`src/rtl/seq_pkg.sv`:
```
// ----------------------------------------------------------------------------
// seq_pkg
// Shared definitions for the sequence-scan controller slice.
//   - state_e : controller FSM states (IDLE, WAIT, SHIFT, DONE), 2-bit encoding
//   - DEF_*   : default word width, pattern width and match-counter width
// Optional feature macro used elsewhere in this slice: SEQ_SCAN_CTRL_IRQ_EN
// ----------------------------------------------------------------------------
package seq_pkg;

  localparam int DEF_DATA_W = 8;
  localparam int DEF_PAT_W  = 4;
  localparam int DEF_CNT_W  = 8;

  typedef enum logic [1:0] {
    IDLE  = 2'd0,
    WAIT  = 2'd1,
    SHIFT = 2'd2,
    DONE  = 2'd3
  } state_e;

endpackage

```
`src/rtl/seq_scan_ctrl_if.sv`:
```
// ----------------------------------------------------------------------------
// seq_scan_ctrl_if
// Bundles the word-side handshake, frame configuration and serial/match
// status signals of seq_scan_ctrl.
//   master : producer side (drives start/cfg/in_*; observes status)
//   slave  : controller side (seq_scan_ctrl)
// Signals: start, cfg_pattern, cfg_overlap, in_data, in_valid, in_last,
//          in_ready, bit_out, bit_valid, match_pulse, match_cnt, busy, done
// With SEQ_SCAN_CTRL_IRQ_EN defined: cfg_thresh (to slave), irq (from slave).
// ----------------------------------------------------------------------------
interface seq_scan_ctrl_if #(
  parameter int DATA_W = seq_pkg::DEF_DATA_W,
  parameter int PAT_W  = seq_pkg::DEF_PAT_W,
  parameter int CNT_W  = seq_pkg::DEF_CNT_W
);

  logic              start;
  logic [PAT_W-1:0]  cfg_pattern;
  logic              cfg_overlap;
  logic [DATA_W-1:0] in_data;
  logic              in_valid;
  logic              in_last;
  logic              in_ready;
  logic              bit_out;
  logic              bit_valid;
  logic              match_pulse;
  logic [CNT_W-1:0]  match_cnt;
  logic              busy;
  logic              done;
`ifdef SEQ_SCAN_CTRL_IRQ_EN
  logic [CNT_W-1:0]  cfg_thresh;
  logic              irq;

  modport master (
    output start, cfg_pattern, cfg_overlap, in_data, in_valid, in_last, cfg_thresh,
    input  in_ready, bit_out, bit_valid, match_pulse, match_cnt, busy, done, irq
  );

  modport slave (
    input  start, cfg_pattern, cfg_overlap, in_data, in_valid, in_last, cfg_thresh,
    output in_ready, bit_out, bit_valid, match_pulse, match_cnt, busy, done, irq
  );
`else
  modport master (
    output start, cfg_pattern, cfg_overlap, in_data, in_valid, in_last,
    input  in_ready, bit_out, bit_valid, match_pulse, match_cnt, busy, done
  );

  modport slave (
    input  start, cfg_pattern, cfg_overlap, in_data, in_valid, in_last,
    output in_ready, bit_out, bit_valid, match_pulse, match_cnt, busy, done
  );
`endif

endinterface

```
`src/rtl/seq_match.sv`:
```
// ----------------------------------------------------------------------------
// seq_match
// Bit-serial pattern matcher with frame-wide history and saturating counter.
// Ports:
//   clk, rst_n          clock, async active-low reset
//   clr_i               accepted start: latch cfg, clear history/fill/count
//   cfg_pattern_i       pattern to detect (latched on clr_i)
//   cfg_overlap_i       1 = overlapping matches allowed (latched on clr_i)
//   bit_valid_i, bit_i  serial bit stream from the controller
//   match_pulse_o       one-cycle pulse, cycle after the completing bit
//   match_cnt_o         saturating match count for the current frame
// SEQ_SCAN_CTRL_IRQ_EN adds cfg_thresh_i (latched on clr_i) and sticky irq_o.
// ----------------------------------------------------------------------------
module seq_match
  import seq_pkg::*;
#(
  parameter int PAT_W = DEF_PAT_W,
  parameter int CNT_W = DEF_CNT_W
) (
  input  logic             clk,
  input  logic             rst_n,
  input  logic             clr_i,
  input  logic [PAT_W-1:0] cfg_pattern_i,
  input  logic             cfg_overlap_i,
`ifdef SEQ_SCAN_CTRL_IRQ_EN
  input  logic [CNT_W-1:0] cfg_thresh_i,
  output logic             irq_o,
`endif
  input  logic             bit_valid_i,
  input  logic             bit_i,
  output logic             match_pulse_o,
  output logic [CNT_W-1:0] match_cnt_o
);

  localparam int FILL_W = $clog2(PAT_W + 1);
  localparam logic [FILL_W-1:0] FILL_FULL = FILL_W'(PAT_W);

  logic [PAT_W-1:0]  pattern_q;
  logic              overlap_q;
  logic [PAT_W-1:0]  hist_q, hist_d;
  logic [FILL_W-1:0] fill_q, fill_d, fill_inc;
  logic [CNT_W-1:0]  cnt_q, cnt_d;
  logic              pulse_q;
  logic              hit;
`ifdef SEQ_SCAN_CTRL_IRQ_EN
  logic [CNT_W-1:0]  thresh_q;
  logic              irq_q;
`endif

  // A match needs PAT_W bits of history since the last clear; in
  // non-overlap mode the fill restarts from zero after every hit.
  always_comb begin
    hist_d   = hist_q;
    fill_d   = fill_q;
    cnt_d    = cnt_q;
    hit      = 1'b0;
    fill_inc = (fill_q == FILL_FULL) ? FILL_FULL : fill_q + FILL_W'(1);
    if (bit_valid_i) begin
      hist_d = {hist_q[PAT_W-2:0], bit_i};
      fill_d = fill_inc;
      hit    = (hist_d == pattern_q) && (fill_inc == FILL_FULL);
      if (hit) begin
        if (!overlap_q) begin
          fill_d = '0;
        end
        if (cnt_q != '1) begin
          cnt_d = cnt_q + CNT_W'(1);
        end
      end
    end
  end

  always_ff @(posedge clk or negedge rst_n) begin
    if (!rst_n) begin
      pattern_q <= '0;
      overlap_q <= 1'b0;
      hist_q    <= '0;
      fill_q    <= '0;
      cnt_q     <= '0;
      pulse_q   <= 1'b0;
    end else if (clr_i) begin
      pattern_q <= cfg_pattern_i;
      overlap_q <= cfg_overlap_i;
      hist_q    <= '0;
      fill_q    <= '0;
      cnt_q     <= '0;
      pulse_q   <= 1'b0;
    end else begin
      hist_q    <= hist_d;
      fill_q    <= fill_d;
      cnt_q     <= cnt_d;
      pulse_q   <= hit;
    end
  end

`ifdef SEQ_SCAN_CTRL_IRQ_EN
  // Sticky: compares the next count so irq rises together with match_cnt.
  always_ff @(posedge clk or negedge rst_n) begin
    if (!rst_n) begin
      thresh_q <= '0;
      irq_q    <= 1'b0;
    end else if (clr_i) begin
      thresh_q <= cfg_thresh_i;
      irq_q    <= 1'b0;
    end else if ((thresh_q != '0) && (cnt_d >= thresh_q)) begin
      irq_q    <= 1'b1;
    end
  end

  assign irq_o = irq_q;
`endif

  assign match_pulse_o = pulse_q;
  assign match_cnt_o   = cnt_q;

endmodule

```
`src/rtl/seq_scan_ctrl.sv`:
```
// ----------------------------------------------------------------------------
// seq_scan_ctrl
// Accepts DATA_W-bit words over valid/ready, serializes them MSB-first into
// seq_match and reports frame completion.
// Ports:
//   clk    rising-edge clock
//   rst_n  asynchronous active-low reset (aborts any frame, no done pulse)
//   bus    seq_scan_ctrl_if.slave: start/cfg_*, in_data/in_valid/in_last,
//          in_ready, bit_out/bit_valid, match_pulse/match_cnt, busy, done
// Optional: SEQ_SCAN_CTRL_IRQ_EN adds bus.cfg_thresh and bus.irq.
// ----------------------------------------------------------------------------
module seq_scan_ctrl
  import seq_pkg::*;
#(
  parameter int DATA_W = DEF_DATA_W,
  parameter int PAT_W  = DEF_PAT_W,
  parameter int CNT_W  = DEF_CNT_W
) (
  input  logic           clk,
  input  logic           rst_n,
  seq_scan_ctrl_if.slave bus
);

  localparam int IDX_W = (DATA_W > 1) ? $clog2(DATA_W) : 1;

  state_e            state_q, state_d;
  logic [DATA_W-1:0] word_q, word_d;
  logic              last_q, last_d;
  logic [IDX_W-1:0]  idx_q, idx_d;
  logic              bit_valid_q;
  logic              accept_start;

  assign accept_start = (state_q == IDLE) && bus.start;

  always_ff @(posedge clk or negedge rst_n) begin
    if (!rst_n) begin
      state_q     <= IDLE;
      word_q      <= '0;
      last_q      <= 1'b0;
      idx_q       <= '0;
      bit_valid_q <= 1'b0;
    end else begin
      state_q     <= state_d;
      word_q      <= word_d;
      last_q      <= last_d;
      idx_q       <= idx_d;
      bit_valid_q <= (state_d == SHIFT);
    end
  end

  // The captured word shifts left each SHIFT cycle so its MSB flop is the
  // serial output directly; idx_q only counts the remaining bits.
  always_comb begin
    state_d = state_q;
    word_d  = word_q;
    last_d  = last_q;
    idx_d   = idx_q;
    case (state_q)
      IDLE: begin
        if (bus.start) begin
          state_d = WAIT;
        end
      end
      WAIT: begin
        if (bus.in_valid) begin
          word_d  = bus.in_data;
          last_d  = bus.in_last;
          idx_d   = IDX_W'(DATA_W - 1);
          state_d = SHIFT;
        end
      end
      SHIFT: begin
        word_d = word_q << 1;
        idx_d  = idx_q - IDX_W'(1);
        if (idx_q == '0) begin
          state_d = last_q ? DONE : WAIT;
        end
      end
      DONE: begin
        state_d = IDLE;
      end
      default: begin
        state_d = IDLE;
      end
    endcase
  end

  assign bus.in_ready  = (state_q == WAIT);
  assign bus.busy      = (state_q != IDLE);
  assign bus.done      = (state_q == DONE);
  assign bus.bit_valid = bit_valid_q;
  assign bus.bit_out   = word_q[DATA_W-1];

  seq_match #(
    .PAT_W (PAT_W),
    .CNT_W (CNT_W)
  ) u_match (
    .clk           (clk),
    .rst_n         (rst_n),
    .clr_i         (accept_start),
    .cfg_pattern_i (bus.cfg_pattern),
    .cfg_overlap_i (bus.cfg_overlap),
`ifdef SEQ_SCAN_CTRL_IRQ_EN
    .cfg_thresh_i  (bus.cfg_thresh),
    .irq_o         (bus.irq),
`endif
    .bit_valid_i   (bit_valid_q),
    .bit_i         (word_q[DATA_W-1]),
    .match_pulse_o (bus.match_pulse),
    .match_cnt_o   (bus.match_cnt)
  );

endmodule

```
`src/flat_wrapper.sv`:
```
// flat-port wrapper written by rule: the top's interface ports become plain ports
module seq_scan_ctrl_flat import seq_pkg::*;
#(
  parameter int DATA_W = DEF_DATA_W,
  parameter int PAT_W  = DEF_PAT_W,
  parameter int CNT_W  = DEF_CNT_W
)
  (clk, rst_n, bus_start, bus_cfg_pattern, bus_cfg_overlap, bus_in_data, bus_in_valid, bus_in_last, bus_in_ready, bus_bit_out, bus_bit_valid, bus_match_pulse, bus_match_cnt, bus_busy, bus_done);
  seq_scan_ctrl_if #(.DATA_W(DATA_W), .PAT_W(PAT_W), .CNT_W(CNT_W)) bus_i ();
  input  logic clk;
  input  logic rst_n;
  input wire logic [$bits(bus_i.start)-1:0] bus_start;
  input wire logic [$bits(bus_i.cfg_pattern)-1:0] bus_cfg_pattern;
  input wire logic [$bits(bus_i.cfg_overlap)-1:0] bus_cfg_overlap;
  input wire logic [$bits(bus_i.in_data)-1:0] bus_in_data;
  input wire logic [$bits(bus_i.in_valid)-1:0] bus_in_valid;
  input wire logic [$bits(bus_i.in_last)-1:0] bus_in_last;
  output wire logic [$bits(bus_i.in_ready)-1:0] bus_in_ready;
  output wire logic [$bits(bus_i.bit_out)-1:0] bus_bit_out;
  output wire logic [$bits(bus_i.bit_valid)-1:0] bus_bit_valid;
  output wire logic [$bits(bus_i.match_pulse)-1:0] bus_match_pulse;
  output wire logic [$bits(bus_i.match_cnt)-1:0] bus_match_cnt;
  output wire logic [$bits(bus_i.busy)-1:0] bus_busy;
  output wire logic [$bits(bus_i.done)-1:0] bus_done;
  assign bus_i.start = bus_start;
  assign bus_i.cfg_pattern = bus_cfg_pattern;
  assign bus_i.cfg_overlap = bus_cfg_overlap;
  assign bus_i.in_data = bus_in_data;
  assign bus_i.in_valid = bus_in_valid;
  assign bus_i.in_last = bus_in_last;
  assign bus_in_ready = bus_i.in_ready;
  assign bus_bit_out = bus_i.bit_out;
  assign bus_bit_valid = bus_i.bit_valid;
  assign bus_match_pulse = bus_i.match_pulse;
  assign bus_match_cnt = bus_i.match_cnt;
  assign bus_busy = bus_i.busy;
  assign bus_done = bus_i.done;
  seq_scan_ctrl #(.DATA_W(DATA_W), .PAT_W(PAT_W), .CNT_W(CNT_W)) u_core (.clk(clk), .rst_n(rst_n), .bus(bus_i));
endmodule
```
`config.mk`:
```
export PLATFORM = asap7
export DESIGN_NAME = seq_scan_ctrl_flat
export DESIGN_NICKNAME = d
export VERILOG_FILES = /design/src/rtl/seq_pkg.sv /design/src/rtl/seq_scan_ctrl_if.sv /design/src/rtl/seq_match.sv /design/src/rtl/seq_scan_ctrl.sv /design/src/flat_wrapper.sv
export SDC_FILE = /design/constraint.sdc
export NUM_CORES = 1
export LEC_CHECK = 0
export BUFFER_PORTS_ARGS = -buffer_cell BUFx3_ASAP7_75t_R
export CAP_MARGIN = 40
export CORE_ASPECT_RATIO = 1.4
export CORE_MARGIN = 1
export CORE_UTILIZATION = 59
export CORNER = BC
export CTS_BUF_LIST = BUFx2_ASAP7_75t_R
export CTS_CLUSTER_DIAMETER = 5
export CTS_CLUSTER_SIZE = 24
export DETAILED_ROUTE_END_ITERATION = 6
export PLACE_DENSITY = 0.92
export SLEW_MARGIN = 10
export SYNTH_ARGS = -nofsm -noshare
export SYNTH_HDL_FRONTEND = slang
export SYNTH_SLANG_ARGS = --single-unit
```
`constraint.sdc`:
```
# times in ps, capacitances in fF
create_clock -name clk -period 270 [get_ports clk]
set_clock_uncertainty 5 [all_clocks]
set_input_delay 13.5 -clock clk [delete_from_list [all_inputs] [get_ports clk]]
set_output_delay 13.5 -clock clk [all_outputs]
set_load 5 [all_outputs]
```
# Word-level counts from Yosys, hierarchy flattened
# Cells that the tools add are included.
[op_classes]
n_eq_ne = 9
order_cmp = 0
bitwise = 0
n_reduce_logical = 12
n_mux = 22
n_mul = 0
shift = 0
div = 0
addsub = 3
[ops]
columns = ["operator", "count"]
rows = [
  ["$mux 8", 5],
  ["$mux 3", 8],
  ["$pmux 8 s2", 1],
  ["$reduce_bool 2->1", 5],
  ["$add 8x1->8 const B", 1],
  ["$mux 2", 4],
  ["$ne 8x8->1 const B", 1],
  ["$pmux 2 s4", 1],
  ["$eq 2x2->1 const B", 3],
  ["$eq 3x3->1 const B", 2],
  ["$pmux 3 s2", 1],
  ["$eq 4x4->1", 1],
  ["$reduce_and 2->1", 2],
  ["$add 3x1->3 const B", 1],
  ["$logic_not 3->1", 1],
  ["$reduce_and 3->1", 1],
  ["$sub 3x1->3 const B", 1],
  ["$eq 2x1->1 const B", 1],
  ["$logic_and 1x1->1", 2],
  ["$logic_not 2->1", 1],
  ["$mux 1", 2],
  ["$ne 2x2->1 const B", 1],
]
[totals]
regBits = 35
inputBits = 18
mem_count = 0
latchBits = 0
rom_bits = 0
out_inout_bits = 14
mem_bits_rw = 0

# Depth between registers and ports, before layout
# Gate-level depths: netlist (run 1).
[logic_depth]
ltp_word = 7
ltp_mapped = 6
depth_no_buf = 5

# Hierarchy
# From an unflattened synthesis (run 1), not the netlist that was laid out.
[hier_totals]
hier_cells = 215
area_unflattened_um2 = 29.976
[modules_own_cells]
columns = ["mod", "cells_per_inst", "seq_area_each_um2", "n_inst", "area_each_um2"]
rows = [
  ["seq_match", 113, 7.582, 1, 16.198],
  ["seq_scan_ctrl", 102, 5.686, 1, 13.778],
]

# Worst setup path before layout (run 1)
# No wires, ideal clock.
[synth_timing]
path_type = "reg-to-reg"
from = "register u_core.u_match.hist_q[0]"
to = "register u_core.u_match.cnt_q[2], in the netlist u_core.u_match.match_cnt_o[2]"
stages_incl_launch_ff = 7
synth_period_minus_slack_ps = 193.6
arrival_ps = 183.4
setup_ps = 5.2
path_slack_ps = 76.4
cell_sequence = "DFFASRHQNx1 -> XOR2x2 -> OR4x1 -> AO21x1 -> BUFx6f -> OR4x1 -> AO21x2"
[synth_via]
elab_chain_len = 4
[synth_lines]
columns = ["item", "line_no", "text"]
rows = [
  ["start: declaration", "seq_match.sv:40", "logic [PAT_W-1:0] hist_q, hist_d;"],
  ["start signal: assignment", "seq_match.sv:89", "hist_q <= hist_d;"],
  ["$eq 4x4->1", "seq_match.sv:61", "hit = (hist_d == pattern_q) && (fill_inc == FILL_FULL);"],
  ["$logic_and 1x1->1", "seq_match.sv:61", ""],
  ["$reduce_bool 2->1 (no line)", "-", ""],
  ["$reduce_and 3->1 (no line)", "-", ""],
  ["end signal: assignment", "seq_match.sv:91", "cnt_q <= cnt_d;"],
  ["end: declaration", "seq_match.sv:42", "logic [CNT_W-1:0] cnt_q, cnt_d;"],
]
# Every way passes these cells.
# A chain may end at the register's enable or synchronous reset.

# Worst setup path after layout (run 1)
# Ends and elaborated chain as after synthesis.

==> results of run 1 <==
power by group through the flow:
stage               clock network (mW)  logic [mW]  registers [mW]
floorplan                            0       0.344           0.329
global placement                     0       0.373           0.350
detailed placement                   0       0.378           0.353
CTS                             0.0972       0.390           0.347
global route                     0.104       0.406           0.353
finish                          0.0973       0.392           0.347
worst min-delay path by stage:
stage	end
2_1_floorplan	u_core.bus.bit_valid$_DFF_PN0_
3_3_place_gp	u_core.idx_q[1]$_DFFE_PN0P_
3_5_place_dp	u_core.last_q$_DFFE_PN0P_
4_1_cts	u_core.word_q[3]$_DFFE_PN0P_
5_1_grt	u_core.word_q[2]$_DFFE_PN0P_
6_report	u_core.word_q[2]$_DFFE_PN0P_
flip-flops by register name (all words and copies together), names as in the netlist:
| signal | flops |
|---|---|
| u_core.last_q | 1 |
| u_core.u_match.match_pulse_o | 1 |
| u_core.u_match.match_cnt_o | 8 |
| u_core.u_match.overlap_q | 1 |
| u_core.bus.bit_valid | 1 |
| u_core.u_match.hist_q | 3 |
| u_core.u_match.pattern_q | 4 |
| u_core.idx_q | 3 |
| u_core.word_q | 8 |
| u_core.state_q | 2 |
| u_core.u_match.fill_q | 3 |
repair_timing:
item,4_1_cts,5_1_grt
hold buffers,25,0
gates resized for setup,0,0
hold endpoints to repair,51,0
per-stage QoR:
step,worst slack (ps),total power [mW],instances,instance area (um^2)
floorplan,76.4,0.673,218,27.7
finish,60.7,0.836,332,33.9
global placement,68.0,0.724,299,31.5
CTS,61.8,0.834,332,33.9
detailed placement,64.7,0.730,299,31.5
global route,58.7,0.863,332,33.9
logic make-up after synthesis:
group / count (synthesis) / synth area share [%]
compound gates: 44 / 17.9
xor+xnor: 5 / 3.06
buf+inv: 41 / 7.91
flops: 35 / 50.7
other cells: 1 / 0.167
simple gates: 58 / 20.3
critical path, stage by stage, from the launching register on:
cell and delay, ps:
DFFASRHQNx1 53, XOR2x2 25, OR4x1 32, AO21x1 36, OR4x1 34, AO21x2 20
cell usage after synthesis, drive strengths merged, types with 2 or more instances:
library cell | n | area, um^2
BUF | 7 | 0.583
NAND2 | 6 | 0.525
OR3 | 9 | 0.787
AND4 | 3 | 0.306
OAI21 | 2 | 0.233
AO21 | 22 | 1.94
OA211 | 4 | 0.467
AND3 | 10 | 0.889
DFFASRHQN | 35 | 13.3
AO32 | 7 | 0.816
AND2 | 5 | 0.437
INV | 34 | 1.49
NOR2 | 13 | 1.14
OR4 | 9 | 0.919
AOI21 | 5 | 0.583
XOR2 | 4 | 0.642
per-layer routing:
| layer | wire length (um) | vias to the layer above | global-route usage (%) | part of all wire, % |
|---|---|---|---|---|
| M7 | 0 | - | 0 | 0 |
| M6 | 0 | 0 | 0 | 0 |
| M5 | 22 | 0 | 3.41 | 4.5 |
| M4 | 51 | 29 | 3.50 | 10 |
| M3 | 274 | 135 | 18.2 | 56 |
| M2 | 144 | 1096 | 15.4 | 29 |
| M1 | - | 770 | - | - |
cell usage in the layout (no fill, tap or decap), types with 5 or more instances in the layout:
master        n
INVx1        34
NOR2x1       13
BUFx3        32
BUFx2        31
OR4x1         9
AND3x1        9
OR3x1         9
AO32x1        7
DFFASRHQNx1  35
AND2x2        5
NAND2x1       6
AO21x1       21
TIEHIx1      35
AOI21x1       5
area by class of cell:
type,count,share of cell area [%]
tie cells,35,4.52
clock buffers,6,1.29
flip-flops and latches,35,39.1
repair buffers,57,13.6
clock inverters,2,0.344
well taps,56,4.82
multi-input cells,107,31.9
inverters,34,4.39
==> results.json, run 1 <==
{
  "start_util_pct": 62.3,
  "grt_max_degree": 36,
  "max_freq_mhz": 4780,
  "fin_nets": 293,
  "grt_pass1_vias": 1850,
  "clock_path_buffers": 2,
  "worstMarginPinSlew_ps": 115,
  "syn_area_per_cell_um2": 0.142,
  "viasPerCell": 6.11,
  "clkSinkCount": 35,
  "end_kind": "flip-flop",
  "wire_per_inst_um": 1.48,
  "hold_start": "bus_in_data[2]",
  "switchingPower_mw": 0.338,
  "rows": 28,
  "gp_routability_congestion": 0.529,
  "dieWidth_um": 7.63,
  "worst_ep_arrival_time_ps": 240,
  "grt_pass1_wl_um": 808,
  "multi_input_area_um2": 10.8,
  "vias": 2030,
  "rsz0062_at_grt": "no",
  "whs_ps": 2.53,
  "path_clk_slew_ps": 23,
  "setup.worst_path.start": "u_core.u_match.hist_q[0]$_DFFE_PN0P_",
  "async_flop_share_pct": 100,
  "grt-ovfl-total": 0,
  "pwr-share-clk_pct": 11.6,
  "regArea_um2": 13.3,
  "leakage_nw": 15.7,
  "p_comb_share_pct": 46.9,
  "startpoint_type": "flip-flop",
  "area_delta_synth_final_pct": 29.5,
  "hold_class": "in -> reg",
  "dp.final_hpwl_um": 344,
  "fin_crit_sh_pct": 77.5,
  "synthesis.instances": 184,
  "peakVddDrop_mv": 11.7,
  "final_util_pct": 80.6,
  "drive_above_1_share_pct": 30.4,
  "ant_nets": 0,
  "syn_area_um2": 26.2,
  "insertion_delay_ps": 39,
  "slew_headroom_pct": 64.0,
  "drv_cap": 0,
  "synthDistinctLibCells": 28,
  "grtUsageTotal_pct": 8.33,
  "fin_crit_ps": 209,
  "cts_inserted_buffers": 5,
  "synthFlopType": "DFFASRHQNx1",
  "ff2ff_path_depth": 5,
  "critical_path_peak_fanout": 9,
  "regToRegStartpoint": "u_core.u_match.hist_q[0]$_DFFE_PN0P_",
  "die_y_um": 9.88,
  "p_int_mw": 0.498,
  "cts_setup_buffers": 0,
  "finalSetupTns_ps": 0,
  "ys_seq_area_share_pct": 50.7,
  "finalHoldViolCount": 0,
  "power_density_nw_per_um2": 24700,
  "reg2reg_slack_ps": 61,
  "synth_seq_cells": 35,
  "diodes": 0,
  "fillers": 212,
  "switching_share_pct": 40.4,
  "drv_slew": 0,
  "status": "completed",
  "root_buffer": "BUFx2",
  "io_buffers": 31,
  "regToRegEndpoint": "u_core.u_match.match_cnt_o[2]$_DFFE_PN0P_",
  "fp.coreArea_um2": 42.0,
  "hold_path_depth": 4,
  "power_frac_seq_pct": 41.5,
  "cp-endpoint": "u_core.u_match.match_cnt_o[2]$_DFFE_PN0P_",
  "dr.pass1.iters": 4,
  "setup_viol": 0,
  "crit_type": "reg -> reg",
  "io_pins": 32,
  "synth_warnings": 1,
  "drc_errors": 0,
  "cts_max_level": 2,
  "cp.required_ps": 300,
  "die-area_um2": 75.4,
  "wl_um": 492,
  "cts_tree": "built",
  "drtIter0Drc": 60
}
No activity file was read; power rests on OpenSTA's default activity.
==> inputs of run 2 (changes only) <==
- CORE_UTILIZATION: 59 -> 53
- PLACE_DENSITY: 0.92 -> 0.88
- clock period: 270 -> 180 ps (I/O delays scaled with it)
==> run 2 against run 1 <==
  * Worst setup slack worse by 76 ps
  * First-iteration DRC count shrank 50%
  * The flow now finishes with violations (setup timing)
  * Critical path depth is the same
  * Critical path type unchanged
  * Global-route usage is 0.48 points higher
  * Highest routed layer unchanged
  * Sequential power grew 41%
  * Sequential cell count unchanged
  * Final cell count grew 16%
  * Sequential share of layout area is 4.5 points lower
==> results.json, run 2 (same netlist as run 1, synthesis figures left out) <==
{
  "finalHoldViolCount": 0,
  "area_delta_synth_final_pct": 46.4,
  "critical_path_buf_inv_count": 0,
  "whs_ps": 1.24,
  "setup_viol": 9,
  "leakage_nw": 20.5,
  "grt_pass1_wl_um": 908,
  "switchingPower_mw": 0.550,
  "fin_crit_sh_pct": 109,
  "regToRegEndpoint": "u_core.u_match.match_cnt_o[2]$_DFFE_PN0P_",
  "clock_path_buffers": 2,
  "cp.required_ps": 200,
  "ff2ff_path_depth": 5,
  "p_comb_share_pct": 56.5,
  "final_cells": 386,
  "dp.final_hpwl_um": 394,
  "setup_ws_ps": -15.8,
  "dr.pass1.iters": 4,
  "drv_slew": 0,
  "hold_class": "in -> reg",
  "drtIter0Drc": 30,
  "crit_type": "reg -> reg",
  "cts_resized": 0,
  "grt_pass1_vias": 2117,
  "crit_chain": "XOR2x2, OR4x1, AOI211x1, AND5x1, AO21x2",
  "switching_share_pct": 38.3,
  "start_util_pct": 54.9,
  "grtUsageTotal_pct": 8.80,
  "grt-ovfl-total": 0,
  "peakVddDrop_mv": 19.8,
  "violations": "setup timing",
  "startpoint_type": "flip-flop",
  "io_pins": 32,
  "status": "complete, but fails checks",
  "die_y_um": 10.3,
  "cp.depth": 5,
  "dp_cells": 337,
  "path_clk_slew_ps": 23,
  "fp.coreArea_um2": 47.7,
  "cts_tree": "built",
  "gp_routability_congestion": 0.546,
  "drc_errors": 0,
  "power_density_nw_per_um2": 37400,
  "cts_max_level": 2,
  "total_power_mw": 1.44,
  "reg2reg_slack_ps": -16,
  "setup.worst_path.start": "u_core.u_match.hist_q[1]$_DFFE_PN0P_",
  "clkSinkCount": 35,
  "slowest_delay_ps": 48,
  "final_common_cell": "BUFx3",
  "vias": 2217,
  "regToRegStartpoint": "u_core.u_match.hist_q[1]$_DFFE_PN0P_",
  "critical_path_peak_fanout": 5,
  "max_freq_mhz": 5110,
  "cp-endpoint": "u_core.u_match.match_cnt_o[2]$_DFFE_PN0P_",
  "pwr-share-clk_pct": 9.5,
  "wire_per_inst_um": 1.46,
  "die-area_um2": 81.9,
  "p_int_mw": 0.886,
  "io_buffers": 31,
  "slew_headroom_pct": 65.4,
  "layout_common_cells": "BUFx3, BUFx2, DFFASRHQNx1, TIEHIx1, INVx1",
  "finalSetupTns_ps": -85.9,
  "insertion_delay_ps": 38,
  "drv_cap": 0,
  "ant_nets": 0,
  "end_kind": "flip-flop",
  "fin_crit_ps": 196,
  "fin_nets": 345,
  "cts_inserted_buffers": 5,
  "rsz0062_at_grt": "yes",
  "crit_family": "simple AND/OR/NAND/NOR gates",
  "rows": 30,
  "viasPerCell": 5.74,
  "root_buffer": "BUFx2",
  "wl_um": 562,
  "worstMarginPinSlew_ps": 111,
  "diodes": 0,
  "worst_ep_arrival_time_ps": 215,
  "drive_above_1_share_pct": 41.1,
  "cp_slowest_cell": "DFFASRHQNx1",
  "grt_max_degree": 36,
  "power_frac_seq_pct": 34.0,
  "dieWidth_um": 7.94
}
-- run 2: changes by cell type in the layout (fill, tap and decap cells not counted), sizes merged --
cell,delta
BUF,+52
INV,-2
-- run 2: layout make-up --
class / instances / area (um^2)
clock buffers: 6 / 0.437
well taps: 60 / 1.75
tie cells: 35 / 1.53
inverters: 34 / 1.49
repair buffers: 109 / 9.05
flip-flops and latches: 35 / 13.3
multi-input cells: 107 / 10.8
fillers: 215 / 9.35
-- run 2: worst min path at each step --
stage                                   from                                         to  slack [ps]  cells past startpoint
after detailed placement               rst_n  u_core.u_match.match_cnt_o[5]$_DFFE_PN0P_          15                      1
after CTS                 bus_cfg_pattern[3]    u_core.u_match.pattern_q[3]$_DFFE_PN0P_         0.1                      4
final                         bus_in_data[2]               u_core.word_q[2]$_DFFE_PN0P_           1                      4
after global placement                 rst_n  u_core.u_match.match_cnt_o[5]$_DFFE_PN0P_          16                      1
after global routing          bus_in_data[2]               u_core.word_q[2]$_DFFE_PN0P_         0.3                      4
after floorplan                        rst_n             u_core.bus.bit_valid$_DFF_PN0_         -13                      0
-- run 2: stage by stage --
| stage | util (%) | worst slack [ps] | area [um^2] |
|---|---|---|---|
| 3_5_place_dp | 72.7 | -10.9 | 34.7 |
| 3_3_place_gp | 72.7 | -8.30 | 34.7 |
| 6_report | 80.4 | -15.8 | 38.3 |
| 5_1_grt | 80.4 | -20.1 | 38.3 |
| 2_1_floorplan | - | -7.87 | 27.7 |
| 4_1_cts | 78.9 | -14.0 | 37.6 |
-- run 2: metal layers --
metal	vias to the layer above	global-route usage (%)	wire, um
M1	872	-	-
M5	0	3.58	21
M6	0	0	0
M7	-	0	0
M4	23	2.92	58
M2	1173	16.9	170
M3	149	19.1	311
-- run 2: power groups by stage --
stage | Clock [mW] | Combinational [mW] | Sequential (mW)
after floorplan | 0 | 0.516 | 0.493
after detailed placement | 0 | 0.731 | 0.497
final | 0.136 | 0.811 | 0.488
after global routing | 0.143 | 0.841 | 0.493
after global placement | 0 | 0.724 | 0.493
after CTS | 0.135 | 0.767 | 0.489
-- run 2: what timing repair did --
item / CTS / global route
hold buffers: 33 / 4
cloned: 0 / 0
endpoints found under the setup margin: 9 / 17
hold endpoints to repair: 51 / 4
pin swaps: 11 / 3
setup buffers: 1 / 5
-- run 2: worst min-delay path, cell delays in order --
cell	delay (ps)
BUFx2	11
BUFx3	11
AO32x1	13
AO21x1	13
